--- config.mk ---
export PLATFORM = ihp-sg13g2
export DESIGN_NAME = apb_reg_completer
export DESIGN_NICKNAME = d
export VERILOG_FILES = /design/src/rtl/apb_reg_completer.sv
export SDC_FILE = /design/constraint.sdc
export NUM_CORES = 1
export LEC_CHECK = 0
export BUFFER_PORTS_ARGS = -buffer_cell sg13g2_buf_4
export CAP_MARGIN = 20
export CORE_ASPECT_RATIO = 1.2
export CORE_MARGIN = 25
export CORE_UTILIZATION = 55
export DETAILED_ROUTE_END_ITERATION = 16
export PLACE_DENSITY_LB_ADDON = 0.08
export SLEW_MARGIN = 20
export SYNTH_ARGS = -nofsm -noshare
export SYNTH_HDL_FRONTEND = slang
export SYNTH_SLANG_ARGS = --single-unit
--- constraint.sdc ---
create_clock -name PCLK -period 2.4 [get_ports PCLK]
set_clock_uncertainty 0.1 [all_clocks]
set_input_delay 0.6 -clock PCLK [delete_from_list [all_inputs] [get_ports PCLK]]
set_output_delay 0.6 -clock PCLK [all_outputs]
set_load 0.005 [all_outputs]
--- src/rtl/apb_reg_completer.sv ---
`default_nettype none
// ============================================================================
// apb_reg_completer : APB completer with a 32-bit register bank, a read-only
// transfer counter and fixed wait states. APB_PSTRB_EN adds byte strobes.
// Revision: 1.0
// ============================================================================
module apb_reg_completer #(
  parameter int          ADDR_W      = 8,
  parameter int          NUM_REGS    = 8,
  parameter int          WAIT_CYCLES = 2,
  parameter logic [31:0] RESET_VAL   = 32'h0
) (
  input  logic                         PCLK,
  input  logic                         PRESETn,
  input  logic                         PSELx,
  input  logic                         PENABLE,
  input  logic                         PWRITE,
  input  logic [ADDR_W-1:0]            PADDR,
  input  logic [31:0]                  PWDATA,
`ifdef APB_PSTRB_EN
  input  logic [3:0]                   PSTRB,
`endif
  output logic [31:0]                  PRDATA,
  output logic                         PREADY,
  output logic                         PSLVERR,
  output logic [32*(NUM_REGS-1)-1:0]   reg_out
);

  localparam int         c_CNT_IDX = NUM_REGS - 1;
  localparam logic [3:0] c_WAIT    = 4'(WAIT_CYCLES);

  typedef enum logic [1:0] {
    ST_IDLE  = 2'd0,
    ST_WAIT  = 2'd1,
    ST_READY = 2'd2
  } state_t;

  state_t      r_state, w_state_nxt;
  logic [3:0]  r_wait_cnt, w_wait_nxt;
  logic [31:0] r_regs [NUM_REGS-1];
  logic [31:0] r_xfer_cnt;

  logic        w_access, w_setup, w_ready, w_no_setup;
  logic        w_dec_err, w_done;
  logic [31:0] w_idx_ext;
  logic [31:0] w_rd_mux;
  logic [3:0]  w_strb;
  logic        w_strb_err;

  assign w_access  = PSELx & PENABLE;
  assign w_setup   = PSELx & ~PENABLE;
  assign w_idx_ext = 32'(PADDR[ADDR_W-1:2]);

`ifdef APB_PSTRB_EN
  assign w_strb     = PSTRB;
  assign w_strb_err = ~PWRITE & (PSTRB != 4'h0);
`else
  assign w_strb     = 4'hF;
  assign w_strb_err = 1'b0;
`endif

  assign w_dec_err = (PADDR[1:0] != 2'b00)
                   | (w_idx_ext >= 32'(NUM_REGS))
                   | (PWRITE & (w_idx_ext == 32'(c_CNT_IDX)))
                   | w_strb_err;

  always_ff @(posedge PCLK or negedge PRESETn) begin
    if (!PRESETn) begin
      r_state    <= ST_IDLE;
      r_wait_cnt <= 4'd0;
    end else begin
      r_state    <= w_state_nxt;
      r_wait_cnt <= w_wait_nxt;
    end
  end

  always_comb begin
    w_state_nxt = r_state;
    w_wait_nxt  = r_wait_cnt;
    w_ready     = 1'b0;
    w_no_setup  = 1'b0;
    case (r_state)
      ST_IDLE: begin
        if (w_setup) begin
          w_wait_nxt  = c_WAIT;
          w_state_nxt = (WAIT_CYCLES > 0) ? ST_WAIT : ST_READY;
        end else if (w_access) begin
          // Access phase without a preceding setup: reject, stay idle
          w_no_setup = 1'b1;
        end
      end
      ST_WAIT: begin
        if (!PSELx) begin
          w_state_nxt = ST_IDLE;
          w_wait_nxt  = 4'd0;
        end else begin
          w_wait_nxt = r_wait_cnt - 4'd1;
          if (r_wait_cnt <= 4'd1) w_state_nxt = ST_READY;
        end
      end
      ST_READY: begin
        w_ready     = w_access;
        w_state_nxt = ST_IDLE;
      end
      default: w_state_nxt = ST_IDLE;
    endcase
  end

  assign w_done  = w_ready & ~w_dec_err;
  assign PREADY  = w_ready | w_no_setup;
  assign PSLVERR = w_no_setup | (w_ready & w_dec_err);

  // Counter is the default; an RW index overrides it, illegal indices are gated off by w_done
  always_comb begin
    w_rd_mux = r_xfer_cnt;
    for (int i = 0; i < NUM_REGS - 1; i++) begin
      if (w_idx_ext == 32'(i)) w_rd_mux = r_regs[i];
    end
  end

  assign PRDATA = (w_done & ~PWRITE) ? w_rd_mux : 32'h0;

  always_ff @(posedge PCLK or negedge PRESETn) begin
    if (!PRESETn) begin
      for (int i = 0; i < NUM_REGS - 1; i++) r_regs[i] <= RESET_VAL;
    end else if (w_done && PWRITE) begin
      for (int i = 0; i < NUM_REGS - 1; i++) begin
        if (w_idx_ext == 32'(i)) begin
          for (int b = 0; b < 4; b++) begin
            if (w_strb[b]) r_regs[i][8*b +: 8] <= PWDATA[8*b +: 8];
          end
        end
      end
    end
  end

  always_ff @(posedge PCLK or negedge PRESETn) begin
    if (!PRESETn) r_xfer_cnt <= 32'h0;
    else if (w_done) r_xfer_cnt <= r_xfer_cnt + 32'd1;
  end

  genvar gi;
  generate
    for (gi = 0; gi < NUM_REGS - 1; gi++) begin : g_reg_out
      assign reg_out[32*gi +: 32] = r_regs[gi];
    end
  endgenerate

endmodule
`default_nettype wire

==> reports/results.ini <==
[run]
drv_cap = 0

[timing]
period_minus_slack_ns = 2.49
finalWorstSetupSlack_ns = -0.0876
hold_viol = 0
post-route-period-util_pct = 104
setup_viol = 30
slew_headroom_pct = 87.0
hold_slack_ns = 0.197
rsz0062_at_grt = true
finalMaxSlewViolations = 0
drv_fanout = 0
fmax_ghz = 0.402
worst_pin_slew_ns = 0.327

[detailed_routing]
wirelength_um = 62700
remaining_drc_errors = 0
post_drt_wl_per_cell_um = 38.4
ant_nets = 0
dr.first_iter.drc_count = 744
via_count = 10900
routed_via_density = 6.66
dr.pass1.iters = 5

[logic_synthesis]
syn_inst = 1154
synthesis.nets = 1199
netlist.area_leader.share_pct = 54.2
yosys.cell_types.count = 32
avgSynthCellArea_sq_um = 20.5
synth_top_area_cell = dfrbpq_1
seq_area_frac_synth_pct = 54.2
synth_warnings = 1
netlist_top_cells_area = dfrbpq_1, mux2_1, a221oi_1
ys.flop_type = dfrbpq_1
ys_seq_elements = 262
syn-cell-area_sq_mm = 0.0237

[grt]
antenna_found_initial = 0
grt_pass1_vias = 11000
grt_max_degree = 9
grt_first_pass_wirelength_um = 90700
grt_overflow = 0
grt_usage_pct = 12.1

[clock_tree]
cts_max_level = 3
clk_latency_ns = 0.31
clock_path_buffers = 3
tritoncts = built
clock-root-buffer = buf_8
clkTransAtPathRegs_ns = 0.02
cts_buffers = 42
clock-sinks = 262

[floorplanning]
die_x_um = 239
fp-row-count = 59
ios = 303
taps = 0
die_h_um = 277
core_region_area_sq_mm = 0.0421
start_util_pct = 56.3
die_area_sq_mm = 0.0664

[setup_path]
worstPathCellList = buf_16 -> or2_2 -> buf_8 -> nor3_2 -> buf_8 -> buf_8 -> buf_8 -> buf_8 -> a221oi_1 -> a221oi_1 -> buf_4
worstSetupEndpointType = output pin
path_delay_family = buffers and inverters
start_kind = input pin
worst-setup-path-type = input pin to output pin
crit_path_max_incr_delay_ns = 0.23
cp_num_buf_inv = 7
reg2reg_slack_ns = 0.50
critPathRequiredTime_ns = 1.70
cp_slowest_cell = a221oi_1
worst-path-max-fanout = 8
cpMostUsedCell = buf_8
cp.arrival_ns = 1.79

[layout]
fin_nets = 1672
nFillCells = 1607
regArea_sq_mm = 0.0128
diodes = 0
synthToLayoutAreaGrowth_pct = 38.0
drive_gt1_share_pct = 31.7
multi_input_area_sq_mm = 0.00970

[pwr]
irDropWorstVdd_mv = 5.96
power.switching_mw = 1.56
combPwrFrac_pct = 3.9
intPower_mw = 8.82
clkPwrFrac_pct = 38.5
p_leak_nw = 926
total_power_mw = 10.4
swShare_pct = 15.0
pwr_density_cell_mw_per_mm2 = 318
power_frac_seq_pct = 57.6

[placed_design]
dp_slack_ns = -0.250
gp_congestion = 0.579
hpwl_um = 49600
port_buffers = 302

[status]
violations = negative setup slack
status = complete, but fails checks

[min_path]
hold_class = register to register

## power groups by stage
stage | sequential [mW] | combinational, mW | clock [mW]
after global routing | 5.98 | 0.434 | 4.17
final | 5.98 | 0.403 | 4.00
after detailed placement | 6.03 | 0.358 | 0
after floorplan | 6.02 | 0.174 | 0
after CTS | 5.98 | 0.379 | 4.01
after global placement | 6.03 | 0.348 | 0
## stage by stage
step	utilization [%]	TNS, ns	area [sq um]	cells
finish	77.6	-1.29	32700	1633
global route	77.6	-3.38	32700	1633
CTS	76.4	-0.646	32100	1621
detailed placement	70.4	-5.07	29600	1558
global placement	70.4	-4.34	29600	1558
floorplan	-	0	23700	1154
## cells by family (layout without fill, tap and decap cells)
kind of cell	Yosys count	count (layout)	synth area share, %
muxes	226	226	17.3
and+or+nand+nor	258	258	10.6
xor gates and xnor gates	32	32	1.96
AOI/OAI and AO/OA	236	236	10.8
DFF	262	262	54.2
buffers and inverters	140	619	5.13
## routing by layer
metal   track usage (%)  vias up  routed length, um
Metal2             29.2     5099              30900
Metal3             19.7      398              28900
Metal5                0        -                 79
Metal1                -     5368                  -
Metal4            0.411       10               2870
## cell usage in the layout, fill, tap and decap left out, drive strengths merged
cell type	Yosys	final
buf	131	609
dfrbpq	262	262
mux2	226	226
o21ai	70	70
a21oi	70	70
nand2b	67	67
a221oi	64	64
nand3	45	45
nor2b	36	36
nand3b	33	33
a22oi	31	31
xnor2	27	27
nand2	22	22
nand4	12	12
nor2	11	11
inv	9	10
nor3	10	10
xor2	5	5
or2	5	5
and4	4	4
and2	4	4
nor4	4	4
or3	2	2
and3	2	2
or4	1	1
a21o	1	1
## flip-flops by register name (all words and copies together) (netlist names)
name	count
reg_out	224
r_state	2
r_xfer_cnt	32
r_wait_cnt	4
## path summary, 6_finish.rpt
path                                                 from                          to  cells after the start
worst max-delay path                             PADDR[6]                  PRDATA[14]                     11
worst min-delay path            r_xfer_cnt[4]$_DFFE_PN0P_   r_xfer_cnt[4]$_DFFE_PN0P_                      1
worst max register to register     r_state[0]$_DFFE_PN0P_  r_xfer_cnt[24]$_DFFE_PN0P_                      9
worst min register to register  r_xfer_cnt[4]$_DFFE_PN0P_   r_xfer_cnt[4]$_DFFE_PN0P_                      1
max in group asynchronous                         PRESETn    reg_out[110]$_DFFE_PN0P_                      4
min in group asynchronous                         PRESETn     reg_out[55]$_DFFE_PN0P_                      1
## what timing repair did
item                       CTS  global route
setup buffers               15            13
pin swaps                   20            38
hold buffers                 0             0
gates cloned                 0             0
resized for setup           47            44
setup endpoints to repair   32            32
## final cells by class
type	count	area share, %
timing repair buffer	560	24.6
multi-input combinational	752	29.7
inverter	9	0.150
sequential	262	39.3
clock buffer	49	6.21
clock inverter	1	0.0222
## cell usage after synthesis (all sizes together), types with 5 or more instances
master / number
a21oi: 70
a221oi: 64
a22oi: 31
buf: 131
dfrbpq: 262
inv: 9
mux2: 226
nand2: 22
nand2b: 67
nand3: 45
nand3b: 33
nand4: 12
nor2: 11
nor2b: 36
nor3: 10
o21ai: 70
or2: 5
xnor2: 27
xor2: 5
No activity file was read; power rests on OpenSTA's default activity.
